**src/rtl/alu_status_unit_if.sv**
```systemverilog
// ALU status / exception bundle between the ALU commit stage, the status unit
// and the CPU controller.
interface alu_status_unit_if #(
  parameter int COUNT_W = 8
);
  logic               status_valid;
  logic [7:0]         status_in;
  logic [3:0]         alu_control;
  logic               mem_access;
  logic [31:0]        pc_in;
  logic               exc_ack;
  logic               clear_sticky;
  logic [7:0]         flags_q;
  logic [7:0]         sticky;
  logic               exc_req;
  logic [3:0]         exc_cause;
  logic [31:0]        epc;
  logic               exc_missed;
  logic [COUNT_W-1:0] exc_count;

  modport master (
    output status_valid, status_in, alu_control, mem_access, pc_in,
           exc_ack, clear_sticky,
    input  flags_q, sticky, exc_req, exc_cause, epc, exc_missed, exc_count
  );

  modport slave (
    input  status_valid, status_in, alu_control, mem_access, pc_in,
           exc_ack, clear_sticky,
    output flags_q, sticky, exc_req, exc_cause, epc, exc_missed, exc_count
  );
endinterface

```
**src/rtl/alu_status_unit.sv**
```systemverilog
// Registers ALU flags, accumulates sticky flags and raises a held exception
// request (cause + EPC) to the controller until it is acknowledged.
//
//   state   | meaning
//   IDLE    | no exception outstanding
//   PENDING | exc_req held, cause/epc frozen until exc_ack
module alu_status_unit #(
  parameter logic [3:0] EXC_MASK = 4'b1111,
  parameter int         COUNT_W  = 8
) (
  input  logic                clk,
  input  logic                rst,
  alu_status_unit_if.slave    bus
);

  typedef enum logic {
    IDLE    = 1'b0,
    PENDING = 1'b1
  } state_t;

  localparam logic [3:0] CTL_ADD = 4'd2;
  localparam logic [3:0] CTL_SUB = 4'd6;
  localparam logic [3:0] CTL_MUL = 4'd5;
  localparam logic [3:0] CTL_DIV = 4'd4;

  state_t             r_state;
  logic [7:0]         r_flags;
  logic [7:0]         r_sticky;
  logic               r_exc_req;
  logic [3:0]         r_exc_cause;
  logic [31:0]        r_epc;
  logic               r_exc_missed;
  logic [COUNT_W-1:0] r_exc_count;

  logic       w_div0;
  logic       w_mis;
  logic       w_movf;
  logic       w_carry;
  logic       w_event;
  logic [3:0] w_cause;

  always_comb begin
    w_div0  = bus.status_valid & bus.status_in[2] & (bus.alu_control == CTL_DIV)
              & EXC_MASK[0];
    w_mis   = bus.status_valid & bus.status_in[3] & (bus.alu_control == CTL_ADD)
              & bus.mem_access & EXC_MASK[1];
    w_movf  = bus.status_valid & bus.status_in[6] & (bus.alu_control == CTL_MUL)
              & EXC_MASK[2];
    w_carry = bus.status_valid & bus.status_in[5]
              & ((bus.alu_control == CTL_ADD) | (bus.alu_control == CTL_SUB))
              & ~bus.mem_access & EXC_MASK[3];
    w_event = w_div0 | w_mis | w_movf | w_carry;
    w_cause = 4'd0;
    if (w_div0)       w_cause = 4'd1;
    else if (w_mis)   w_cause = 4'd2;
    else if (w_movf)  w_cause = 4'd3;
    else if (w_carry) w_cause = 4'd4;
  end

  always_ff @(posedge clk) begin
    if (rst) begin
      r_state      <= IDLE;
      r_flags      <= 8'h00;
      r_sticky     <= 8'h00;
      r_exc_req    <= 1'b0;
      r_exc_cause  <= 4'd0;
      r_epc        <= 32'h0;
      r_exc_missed <= 1'b0;
      r_exc_count  <= '0;
    end else begin
      if (bus.status_valid) begin
        r_flags  <= bus.status_in;
        r_sticky <= (bus.clear_sticky ? 8'h00 : r_sticky) | bus.status_in;
      end else if (bus.clear_sticky) begin
        r_sticky <= 8'h00;
      end

      case (r_state)
        IDLE: begin
          if (w_event) begin
            r_state     <= PENDING;
            r_exc_req   <= 1'b1;
            r_exc_cause <= w_cause;
            r_epc       <= bus.pc_in;
            if (r_exc_count != '1) r_exc_count <= r_exc_count + COUNT_W'(1);
          end
        end
        PENDING: begin
          if (bus.exc_ack) begin
            // an event in the ack cycle is taken back-to-back
            if (w_event) begin
              r_exc_cause <= w_cause;
              r_epc       <= bus.pc_in;
              if (r_exc_count != '1) r_exc_count <= r_exc_count + COUNT_W'(1);
            end else begin
              r_state     <= IDLE;
              r_exc_req   <= 1'b0;
              r_exc_cause <= 4'd0;
            end
          end else if (w_event) begin
            r_exc_missed <= 1'b1;
          end
        end
        default: r_state <= IDLE;
      endcase
    end
  end

  assign bus.flags_q    = r_flags;
  assign bus.sticky     = r_sticky;
  assign bus.exc_req    = r_exc_req;
  assign bus.exc_cause  = r_exc_cause;
  assign bus.epc        = r_epc;
  assign bus.exc_missed = r_exc_missed;
  assign bus.exc_count  = r_exc_count;

endmodule

```
**src/flat_wrapper.sv**
```systemverilog
// flat-port wrapper written by rule: the top's interface ports become plain ports
module alu_status_unit_flat 
#(
  parameter logic [3:0] EXC_MASK = 4'b1111,
  parameter int         COUNT_W  = 8
)
  (clk, rst, bus_status_valid, bus_status_in, bus_alu_control, bus_mem_access, bus_pc_in, bus_exc_ack, bus_clear_sticky, bus_flags_q, bus_sticky, bus_exc_req, bus_exc_cause, bus_epc, bus_exc_missed, bus_exc_count);
  alu_status_unit_if #(.COUNT_W(COUNT_W)) bus_i ();
  input  logic clk;
  input  logic rst;
  input wire logic [$bits(bus_i.status_valid)-1:0] bus_status_valid;
  input wire logic [$bits(bus_i.status_in)-1:0] bus_status_in;
  input wire logic [$bits(bus_i.alu_control)-1:0] bus_alu_control;
  input wire logic [$bits(bus_i.mem_access)-1:0] bus_mem_access;
  input wire logic [$bits(bus_i.pc_in)-1:0] bus_pc_in;
  input wire logic [$bits(bus_i.exc_ack)-1:0] bus_exc_ack;
  input wire logic [$bits(bus_i.clear_sticky)-1:0] bus_clear_sticky;
  output wire logic [$bits(bus_i.flags_q)-1:0] bus_flags_q;
  output wire logic [$bits(bus_i.sticky)-1:0] bus_sticky;
  output wire logic [$bits(bus_i.exc_req)-1:0] bus_exc_req;
  output wire logic [$bits(bus_i.exc_cause)-1:0] bus_exc_cause;
  output wire logic [$bits(bus_i.epc)-1:0] bus_epc;
  output wire logic [$bits(bus_i.exc_missed)-1:0] bus_exc_missed;
  output wire logic [$bits(bus_i.exc_count)-1:0] bus_exc_count;
  assign bus_i.status_valid = bus_status_valid;
  assign bus_i.status_in = bus_status_in;
  assign bus_i.alu_control = bus_alu_control;
  assign bus_i.mem_access = bus_mem_access;
  assign bus_i.pc_in = bus_pc_in;
  assign bus_i.exc_ack = bus_exc_ack;
  assign bus_i.clear_sticky = bus_clear_sticky;
  assign bus_flags_q = bus_i.flags_q;
  assign bus_sticky = bus_i.sticky;
  assign bus_exc_req = bus_i.exc_req;
  assign bus_exc_cause = bus_i.exc_cause;
  assign bus_epc = bus_i.epc;
  assign bus_exc_missed = bus_i.exc_missed;
  assign bus_exc_count = bus_i.exc_count;
  alu_status_unit #(.EXC_MASK(EXC_MASK), .COUNT_W(COUNT_W)) u_core (.clk(clk), .rst(rst), .bus(bus_i));
endmodule
```
**config.mk**
```make
export PLATFORM = ihp-sg13g2
export DESIGN_NAME = alu_status_unit_flat
export DESIGN_NICKNAME = d
export VERILOG_FILES = /design/src/rtl/alu_status_unit_if.sv /design/src/rtl/alu_status_unit.sv /design/src/flat_wrapper.sv
export SDC_FILE = /design/constraint.sdc
export NUM_CORES = 1
export LEC_CHECK = 0
export BUFFER_PORTS_ARGS = -buffer_cell sg13g2_buf_1
export CAP_MARGIN = 40
export CORE_ASPECT_RATIO = 0.6
export CORE_MARGIN = 25
export CORE_UTILIZATION = 55
export CTS_BUF_LIST = sg13g2_buf_16
export DETAILED_ROUTE_END_ITERATION = 16
export GPL_ROUTABILITY_DRIVEN = 0
export PLACE_DENSITY_LB_ADDON = 0.12
export REMOVE_ABC_BUFFERS = 1
export SLEW_MARGIN = 20
export SYNTH_ARGS = -nofsm -noshare
export SYNTH_HDL_FRONTEND = slang
export SYNTH_SLANG_ARGS = --single-unit
```
**constraint.sdc**
```tcl
create_clock -name clk -period 2.75 [get_ports clk]
set_input_delay 0.4125 -clock clk [delete_from_list [all_inputs] [get_ports clk]]
set_output_delay 0.4125 -clock clk [all_outputs]
set_load 0.05 [all_outputs]
```
**ihp-sg13g2_excerpts/config.mk**
```make
# Some lines of ihp-sg13g2/config.mk
# A value set with ?= is a default, which the design's own settings replace.
export DONT_USE_CELLS += \
sg13g2_lgcp_1 \
sg13g2_sighold \
sg13g2_slgcp_1 \
sg13g2_dfrbp_2
export CORE_MARGIN ?= 17.5
export PLACE_DENSITY ?= 0.65
export MIN_ROUTING_LAYER    ?= Metal2
export MAX_ROUTING_LAYER    ?= Metal5
```
**ihp-sg13g2_excerpts/tech.lef**
```lef
# Some lines of ihp-sg13g2/lef/sg13g2_tech.lef
LAYER Metal2
  TYPE ROUTING ;
  DIRECTION VERTICAL ;
  PITCH 0.48 ;
  WIDTH 0.20 ;
END Metal2
LAYER Metal3
  TYPE ROUTING ;
  DIRECTION HORIZONTAL ;
  PITCH 0.42 ;
  WIDTH 0.20 ;
END Metal3
LAYER Metal4
  TYPE ROUTING ;
  DIRECTION VERTICAL ;
  PITCH 0.48 ;
  WIDTH 0.20 ;
END Metal4
LAYER Metal5
  TYPE ROUTING ;
  DIRECTION HORIZONTAL ;
  PITCH 0.42 ;
  WIDTH 0.20 ;
END Metal5
# Some lines of ihp-sg13g2/lef/sg13g2_stdcell.lef
SITE CoreSite
  CLASS CORE ;
  SIZE 0.48 BY 3.78 ;
END CoreSite
```
**ihp-sg13g2_excerpts/setRC.tcl**
```tcl
# Some lines of ihp-sg13g2/setRC.tcl
# kohm/um and pF/um, for estimates until the routed wires are extracted.
set_layer_rc -layer Metal2 -resistance 2.53519E-03 -capacitance 1.69121E-04
set_layer_rc -layer Metal3 -resistance 1.54329E-03 -capacitance 1.82832E-04
set_layer_rc -layer Metal4 -resistance 6.31424E-04 -capacitance 1.66454E-04
set_layer_rc -layer Metal5 -resistance 6.84051E-04 -capacitance 8.57431E-05
set_wire_rc -signal -resistance 2.07259E-03 -capacitance 1.73072E-04
set_wire_rc -clock -resistance 2.48603E-03 -capacitance 1.44812E-04
```
**ihp-sg13g2_excerpts/cells.lib**
```liberty
/* An excerpt, not the whole library; the values are those that the flow read. It holds, for a
   selection of cell families, the type with the most instances after synthesis. Some cells of the
   worst setup path after synthesis are included. Delay tables are given for some arcs of that path,
   cut to the rows and columns near its slews and loads. Of an arc's conditions, only those that set
   its delay on the path are kept. Other cells, attributes and tables are omitted. */
/* ihp-sg13g2/lib/sg13g2_stdcell_typ_1p20V_25C.lib */
library (sg13g2_stdcell_typ_1p20V_25C) {
  delay_model : table_lookup;
  capacitive_load_unit (1,pf);
  leakage_power_unit : "1pW";
  time_unit : "1ns";
  voltage_unit : "1V";
  input_threshold_pct_fall : 50;
  input_threshold_pct_rise : 50;
  nom_temperature : 25;
  nom_voltage : 1.2;
  output_threshold_pct_fall : 50;
  output_threshold_pct_rise : 50;
  slew_lower_threshold_pct_fall : 20;
  slew_lower_threshold_pct_rise : 20;
  slew_upper_threshold_pct_fall : 80;
  slew_upper_threshold_pct_rise : 80;
  operating_conditions (sg13g2_stdcell_typ_1p20V_25C) {
    process : 1;
    temperature : 25;
    voltage : 1.2;
  }
  lu_table_template (TIMING_DELAY_7x7ds1) {
    variable_1 : input_net_transition;
    variable_2 : total_output_net_capacitance;
  }
  cell (sg13g2_a21oi_1) {
    area : 9.072;
    cell_leakage_power : 114.477;
    pin (Y) {
      direction : "output";
      function : "!((A1*A2)+B1)";
    }
    pin (A1) {
      direction : "input";
      capacitance : 0.00301392;
      rise_capacitance : 0.00298592;
      fall_capacitance : 0.00304192;
    }
    pin (A2) {
      direction : "input";
      capacitance : 0.00304949;
      rise_capacitance : 0.00309582;
      fall_capacitance : 0.00300316;
    }
    pin (B1) {
      direction : "input";
      capacitance : 0.00287829;
      rise_capacitance : 0.0029488;
      fall_capacitance : 0.00280779;
    }
  }
  cell (sg13g2_and2_1) {
    area : 9.072;
    pin (X) {
      direction : "output";
      function : "(A*B)";
      timing () {
        related_pin : "A";
        timing_sense : positive_unate;
        timing_type : combinational;
        cell_rise (TIMING_DELAY_7x7ds1) {
          index_1 ("0.0186, 0.0966");
          index_2 ("0.001, 0.0234, 0.039");
          values ( \
            "0.0662975, 0.135082, 0.178785", \
            "0.0984872, 0.168245, 0.211872" \
          );
        }
      }
    }
    pin (A) {
      direction : "input";
      capacitance : 0.00254256;
      rise_capacitance : 0.00254437;
      fall_capacitance : 0.00254074;
    }
    pin (B) {
      direction : "input";
      capacitance : 0.00253612;
      rise_capacitance : 0.0025895;
      fall_capacitance : 0.00248274;
    }
  }
  cell (sg13g2_and4_1) {
    area : 14.5152;
    pin (X) {
      direction : "output";
      function : "(A*B*C*D)";
      timing () {
        related_pin : "B";
        timing_sense : positive_unate;
        timing_type : combinational;
        cell_fall (TIMING_DELAY_7x7ds1) {
          index_1 ("0.0966, 0.174");
          index_2 ("0.001, 0.0234");
          values ( \
            "0.106531, 0.165229", \
            "0.131452, 0.191854" \
          );
        }
      }
    }
    pin (A) {
      direction : "input";
      capacitance : 0.00236977;
      rise_capacitance : 0.0023564;
      fall_capacitance : 0.00238314;
    }
    pin (B) {
      direction : "input";
      capacitance : 0.00249579;
      rise_capacitance : 0.00253026;
      fall_capacitance : 0.00246131;
    }
    pin (C) {
      direction : "input";
      capacitance : 0.00249119;
      rise_capacitance : 0.00253497;
      fall_capacitance : 0.00244741;
    }
    pin (D) {
      direction : "input";
      capacitance : 0.00249915;
      rise_capacitance : 0.00255237;
      fall_capacitance : 0.00244592;
    }
  }
  cell (sg13g2_buf_4) {
    area : 14.5152;
    pin (X) {
      direction : "output";
      function : "A";
      timing () {
        related_pin : "A";
        timing_sense : positive_unate;
        timing_type : combinational;
        cell_fall (TIMING_DELAY_7x7ds1) {
          index_1 ("0.0186, 0.0966");
          index_2 ("0.001, 0.0936, 0.156");
          values ( \
            "0.0624446, 0.126646, 0.162059", \
            "0.0998451, 0.165055, 0.200625" \
          );
        }
      }
    }
    pin (A) {
      direction : "input";
      capacitance : 0.00370215;
      rise_capacitance : 0.0038592;
      fall_capacitance : 0.00354511;
    }
  }
  cell (sg13g2_dfrbpq_1) {
    area : 48.9888;
    cell_leakage_power : 510.516;
    pin (Q) {
      direction : "output";
      function : "IQ";
    }
    pin (CLK) {
      direction : "input";
      capacitance : 0.00276968;
      rise_capacitance : 0.00296935;
      fall_capacitance : 0.00253673;
    }
    pin (D) {
      direction : "input";
      capacitance : 0.00141962;
      rise_capacitance : 0.00140953;
      fall_capacitance : 0.00142972;
    }
    pin (RESET_B) {
      direction : "input";
      capacitance : 0.00508666;
      rise_capacitance : 0.00509659;
      fall_capacitance : 0.00507838;
    }
    ff (IQ,IQN) {
      clear : "RESET_B'";
      clocked_on : "CLK";
      next_state : "D";
    }
  }
  cell (sg13g2_mux2_1) {
    area : 18.144;
    cell_leakage_power : 246.339;
    pin (X) {
      direction : "output";
      function : "(!S*A0)+(S*A1)";
      timing () {
        related_pin : "S";
        timing_sense : negative_unate;
        timing_type : combinational;
        when : "(A0 * !A1)";
        cell_fall (TIMING_DELAY_7x7ds1) {
          index_1 ("0.0186, 0.0966");
          index_2 ("0.001, 0.0234");
          values ( \
            "0.138607, 0.204684", \
            "0.171992, 0.237997" \
          );
        }
      }
    }
    pin (A0) {
      direction : "input";
      capacitance : 0.00278055;
      rise_capacitance : 0.00282301;
      fall_capacitance : 0.00273808;
    }
    pin (A1) {
      direction : "input";
      capacitance : 0.00288461;
      rise_capacitance : 0.0029269;
      fall_capacitance : 0.00284232;
    }
    pin (S) {
      direction : "input";
      capacitance : 0.00505031;
      rise_capacitance : 0.00509659;
      fall_capacitance : 0.00500403;
    }
  }
  cell (sg13g2_nand4_1) {
    area : 10.8864;
    pin (Y) {
      direction : "output";
      function : "!(A*B*C*D)";
      timing () {
        related_pin : "C";
        timing_sense : negative_unate;
        timing_type : combinational;
        cell_fall (TIMING_DELAY_7x7ds1) {
          index_1 ("0.0186, 0.0966");
          index_2 ("0.001, 0.0234");
          values ( \
            "0.0791897, 0.257114", \
            "0.10484, 0.287102" \
          );
        }
      }
    }
    pin (A) {
      direction : "input";
      capacitance : 0.00287103;
      rise_capacitance : 0.00290247;
      fall_capacitance : 0.00283958;
    }
    pin (B) {
      direction : "input";
      capacitance : 0.00301034;
      rise_capacitance : 0.00310698;
      fall_capacitance : 0.00291369;
    }
    pin (C) {
      direction : "input";
      capacitance : 0.00302907;
      rise_capacitance : 0.00313842;
      fall_capacitance : 0.00291972;
    }
    pin (D) {
      direction : "input";
      capacitance : 0.00299934;
      rise_capacitance : 0.00312127;
      fall_capacitance : 0.00287742;
    }
  }
  cell (sg13g2_nor2_2) {
    area : 10.8864;
    pin (Y) {
      direction : "output";
      function : "!(A+B)";
      timing () {
        related_pin : "A";
        timing_sense : negative_unate;
        timing_type : combinational;
        cell_rise (TIMING_DELAY_7x7ds1) {
          index_1 ("0.0186, 0.0966");
          index_2 ("0.0234, 0.039, 0.0648");
          values ( \
            "0.106203, 0.15156, 0.226241", \
            "0.136898, 0.183051, 0.258155" \
          );
        }
      }
    }
    pin (A) {
      direction : "input";
      capacitance : 0.00580332;
      rise_capacitance : 0.0057576;
      fall_capacitance : 0.00584904;
    }
    pin (B) {
      direction : "input";
      capacitance : 0.00560432;
      rise_capacitance : 0.00575112;
      fall_capacitance : 0.00545751;
    }
  }
  cell (sg13g2_nor2b_1) {
    area : 9.072;
    cell_leakage_power : 130.258;
    pin (Y) {
      direction : "output";
      function : "!(A+!B_N)";
    }
    pin (A) {
      direction : "input";
      capacitance : 0.00292348;
      rise_capacitance : 0.00299738;
      fall_capacitance : 0.00284958;
    }
    pin (B_N) {
      direction : "input";
      capacitance : 0.00226593;
      rise_capacitance : 0.00229613;
      fall_capacitance : 0.00223574;
    }
  }
}
```
### Cells and area after synthesis, for the excerpt's cell types

Cells by type:

| library cell | count | area of all instances (um2) |
|---|---|---|
| nor2b_1 | 74 | 671.3 |
| dfrbpq_1 | 62 | 3,037.3 |
| mux2_1 | 39 | 707.6 |
| a21oi_1 | 25 | 226.8 |
| nand4_1 | 4 | 43.5 |
| and2_1 | 3 | 27.2 |
| and4_1 | 2 | 29.0 |
| nor2_2 | 2 | 21.8 |
| buf_4 | 1 | 14.5 |
| types not in the excerpt (19) | 87 | 800.2 |
| all cells | 299 | 5,579.3 |

### Slew, load and delay along the worst setup path after synthesis

No wires, ideal clock.

| launch | value |
|---|---|
| path kind | input to register |
| input arrival | 0.4125 ns |

Arcs:

| library cell | pins | edges | slew at the input (ns) | load capacitance (pF) | arc delay (ns) |
|---|---|---|---|---|---|
| buf_8 | A to X | rise to rise | 0.0000 | 0.0243 | 0.0559 |
| and2_1 | A to X | rise to rise | 0.0248 | 0.0031 | 0.0754 |
| nand4_1 | C to Y | rise to fall | 0.0272 | 0.0055 | 0.1176 |
| and4_1 | B to X | fall to fall | 0.1004 | 0.0036 | 0.1144 |
| buf_4 | A to X | fall to fall | 0.0280 | 0.0175 | 0.0784 |
| nor2_2 | A to Y | fall to rise | 0.0287 | 0.0414 | 0.1626 |
| buf_8 | A to X | rise to rise | 0.1896 | 0.0510 | 0.1424 |
| mux2_1 | S to X | rise to fall | 0.0455 | 0.0014 | 0.1514 |

| at the end point | value |
|---|---|
| arrival time | 1.3107 ns |
| required time | 2.6282 ns |
| slack | 1.3176 ns |

==> reports/results.tsv <==
metric	value	unit
drc_errors	0	
hold_buffers	0	
failed_checks	fanout limit	
coreArea	9760	um^2
path_clk_slew	0.02	ns
wl_per_cell	24.0	um
hold_viol	0	
synthTopCellsByArea	dfrbpq_1, mux2_1, nor2b_1, a21oi_1, nand2b_1	
fin_tns_setup	0	ns
crit_chain	buf_1 -> buf_1 -> nand4_1 -> and4_1 -> nor2_2 -> buf_2 -> buf_1 -> mux2_1	
cts_buffer_depth	2	
slowest_delay	0.23	ns
grt_max_degree	17	
syn_to_final_growth	35.5	%
via_count	2414	
leakagePower	188	nW
ant_nets	0	
synth_seq_area_share	0.544	
grtUsagemetal2	0.183	
grt_usage	0.0711	
cap_violations	0	
drive_gt1_frac	0.0446	
multi_input_area	2280	um^2
setup_viol	0	
vias_per_cell	4.90	
drtIter0Drc	122	
p_per_area	347	nW/um^2
grt.overflow.total	0	
maxSlewViolCount	0	
htreeDepth	4	
fp.dieW	180	um
hpwl	9570	um
final_util	0.775	
final_net_count	543	
die-area	23000	um^2
use_metal3	0.111	
syn_avg_cell_area	18.7	um^2
clock.fmax	529	MHz
antenna_found_initial	0	
tap_cells	0	
netlist_area	5580	um^2
ys_ff_latch	62	
syn-instance-count	299	
crit_required	2.83	ns
period_share	0.688	
switchingPower	0.000421	W
status	finished with violations	
netSwitchingFraction	0.160	
tightest_slew	0.258	ns
grt_pass1_wl	18300	um
rows	20	
cts_resized	0	
dieHeight	128	um
register_area	3040	um^2
endpoint_kind	flop	
p_int	0.00220	W
synth.top_cell.area_share	0.544	
crit_fanout	8	
relSlewSlack	0.897	
dr.pass1.iters	4	
initial_core_util	0.572	
pwr-share-seq	0.481	
io_buffers	110	
combPwrFrac	0.061	
ios	112	
ir_drop	3.08	mV
synth_area_leader_cell	dfrbpq_1	
startpoint_type	input port	
cts-root-buf	buf_16	
arrival	1.98	ns
hold_path.class	reg -> reg	
clk_latency	0.21	ns
use_metal4	0	
busiest_layer	Metal2	
path_common_cell	buf_1	
postCtsSetupBuffers	0	
ys_types	28	
numCtsBuffers	17	
finalClockSkew	0.00351	ns
p_clk_frac	0.457	
nFillCells	422	
cp_slowest_cell	and4_1	
wl	11800	um
cts.sinks	62	
yosysWarnings	1	
antenna_cells	0	
rsz0062_at_grt	false	
cts_tree	built	
grt_pass1_vias	2665	
min_period	1.89	ns
drv_fanout	1	
crit_type	in -> reg	
==> sequential cells by signal, summed over array words and instances, names as in the netlist <==
name and flops:
u_core.bus.epc 32, u_core.bus.exc_missed 1, u_core.bus.exc_count 8, u_core.bus.flags_q 8
u_core.bus.exc_cause 3, u_core.r_state 1, u_core.bus.exc_req 1, u_core.bus.sticky 8
==> Yosys cell counts (all sizes together) <==
cell type and n:
nor2b 75, dfrbpq 62, mux2 39, a21oi 25, buf 20, nand2b 19
nor2 11, nand2 9, inv 6, nor3 5, nand4 4, and2 3
nand3 3, nand3b 3, nor4 3, and3 2, and4 2, o21ai 2
or2 2, a21o 1, a221oi 1, tiehi 1, tielo 1
==> final cells by class <==
cell class / count / area share
Timing Repair Buffer: 134 / 0.129
Clock buffer: 17 / 0.102
Tie cell: 63 / 0.0605
Inverter: 6 / 0.00432
Clock inverter: 2 / 0.00144
Multi-Input combinational cell: 209 / 0.301
Sequential cell: 62 / 0.402
==> placed cells by master (no fill, tap or decap) <==
cell,instances
a21o_1,1
a21oi_1,25
a221oi_1,1
and2_1,3
and3_1,2
and4_1,2
buf_1,132
buf_16,17
buf_2,2
dfrbpq_1,62
inv_1,8
mux2_1,39
nand2_1,9
nand2b_1,19
nand3_1,3
nand3b_1,3
nand4_1,4
nor2_1,9
nor2_2,2
nor2b_1,74
nor2b_2,1
nor3_1,5
nor4_1,3
o21ai_1,2
or2_1,2
tiehi,62
tielo,1
==> metrics by stage <==
step / instances / worst slack [ns] / total power (W) / cell area [um^2] / hold slack (ns)
after floorplan: 340 / 0.902 / 0.00137 / 5800 / 0.362
after CTS: 493 / 0.845 / 0.00264 / 7560 / 0.306
after detailed placement: 474 / 0.643 / 0.00143 / 6780 / 0.298
after global routing: 493 / 0.700 / 0.00269 / 7560 / 0.324
final: 493 / 0.858 / 0.00263 / 7560 / 0.305
after global placement: 474 / 0.729 / 0.00143 / 6780 / 0.292
==> metal layers <==
| metal | vias to the layer above | part of all wire | wire (um) |
|---|---|---|---|
| Metal2 | 1036 | 0.56 | 6620 |
| Metal3 | 11 | 0.44 | 5180 |
| Metal1 | 1367 | - | - |
| Metal4 | 0 | 0.0039 | 46 |
| Metal5 | - | 0 | 0 |
==> path summary, 6_finish.rpt <==
kind	endpoint	from	slack, ns	cells past startpoint
setup / recovery	u_core.bus.epc[14]$_SDFFE_PP0P_	bus_status_valid	0.86	8
hold / removal	u_core.bus.flags_q[6]$_SDFFE_PP0P_	u_core.bus.flags_q[6]$_SDFFE_PP0P_	0.31	2
setup reg to reg	u_core.bus.epc[14]$_SDFFE_PP0P_	u_core.r_state$_SDFF_PP0_	1.50	5
hold reg to reg	u_core.bus.flags_q[6]$_SDFFE_PP0P_	u_core.bus.flags_q[6]$_SDFFE_PP0P_	0.31	2
==> critical path: cells and delay by family <==
kind / cells / cell delay, ns
muxes: 1 / 0.21
and+or+nand+nor: 3 / 0.62
buffers and inverters: 4 / 0.73
==> power groups by stage <==
stage	clock network, W	registers [W]	logic, W
global route	0.00125	0.00127	0.000177
floorplan	0	0.00131	0.0000604
detailed placement	0	0.00127	0.000160
finish	0.00120	0.00126	0.000161
global placement	0	0.00127	0.000157
CTS	0.00121	0.00126	0.000161
==> logic make-up after synthesis <==
kind of cell           Yosys count  share of synthesized area
AND/OR/NAND/NOR                141                      0.232
flip-flops                      62                      0.544
multiplexers                    39                      0.127
AO/OA/AOI/OAI                   29                     0.0488
buffers and inverters           26                     0.0452
other                            2                    0.00260
Power figures use the tool's default switching activity.
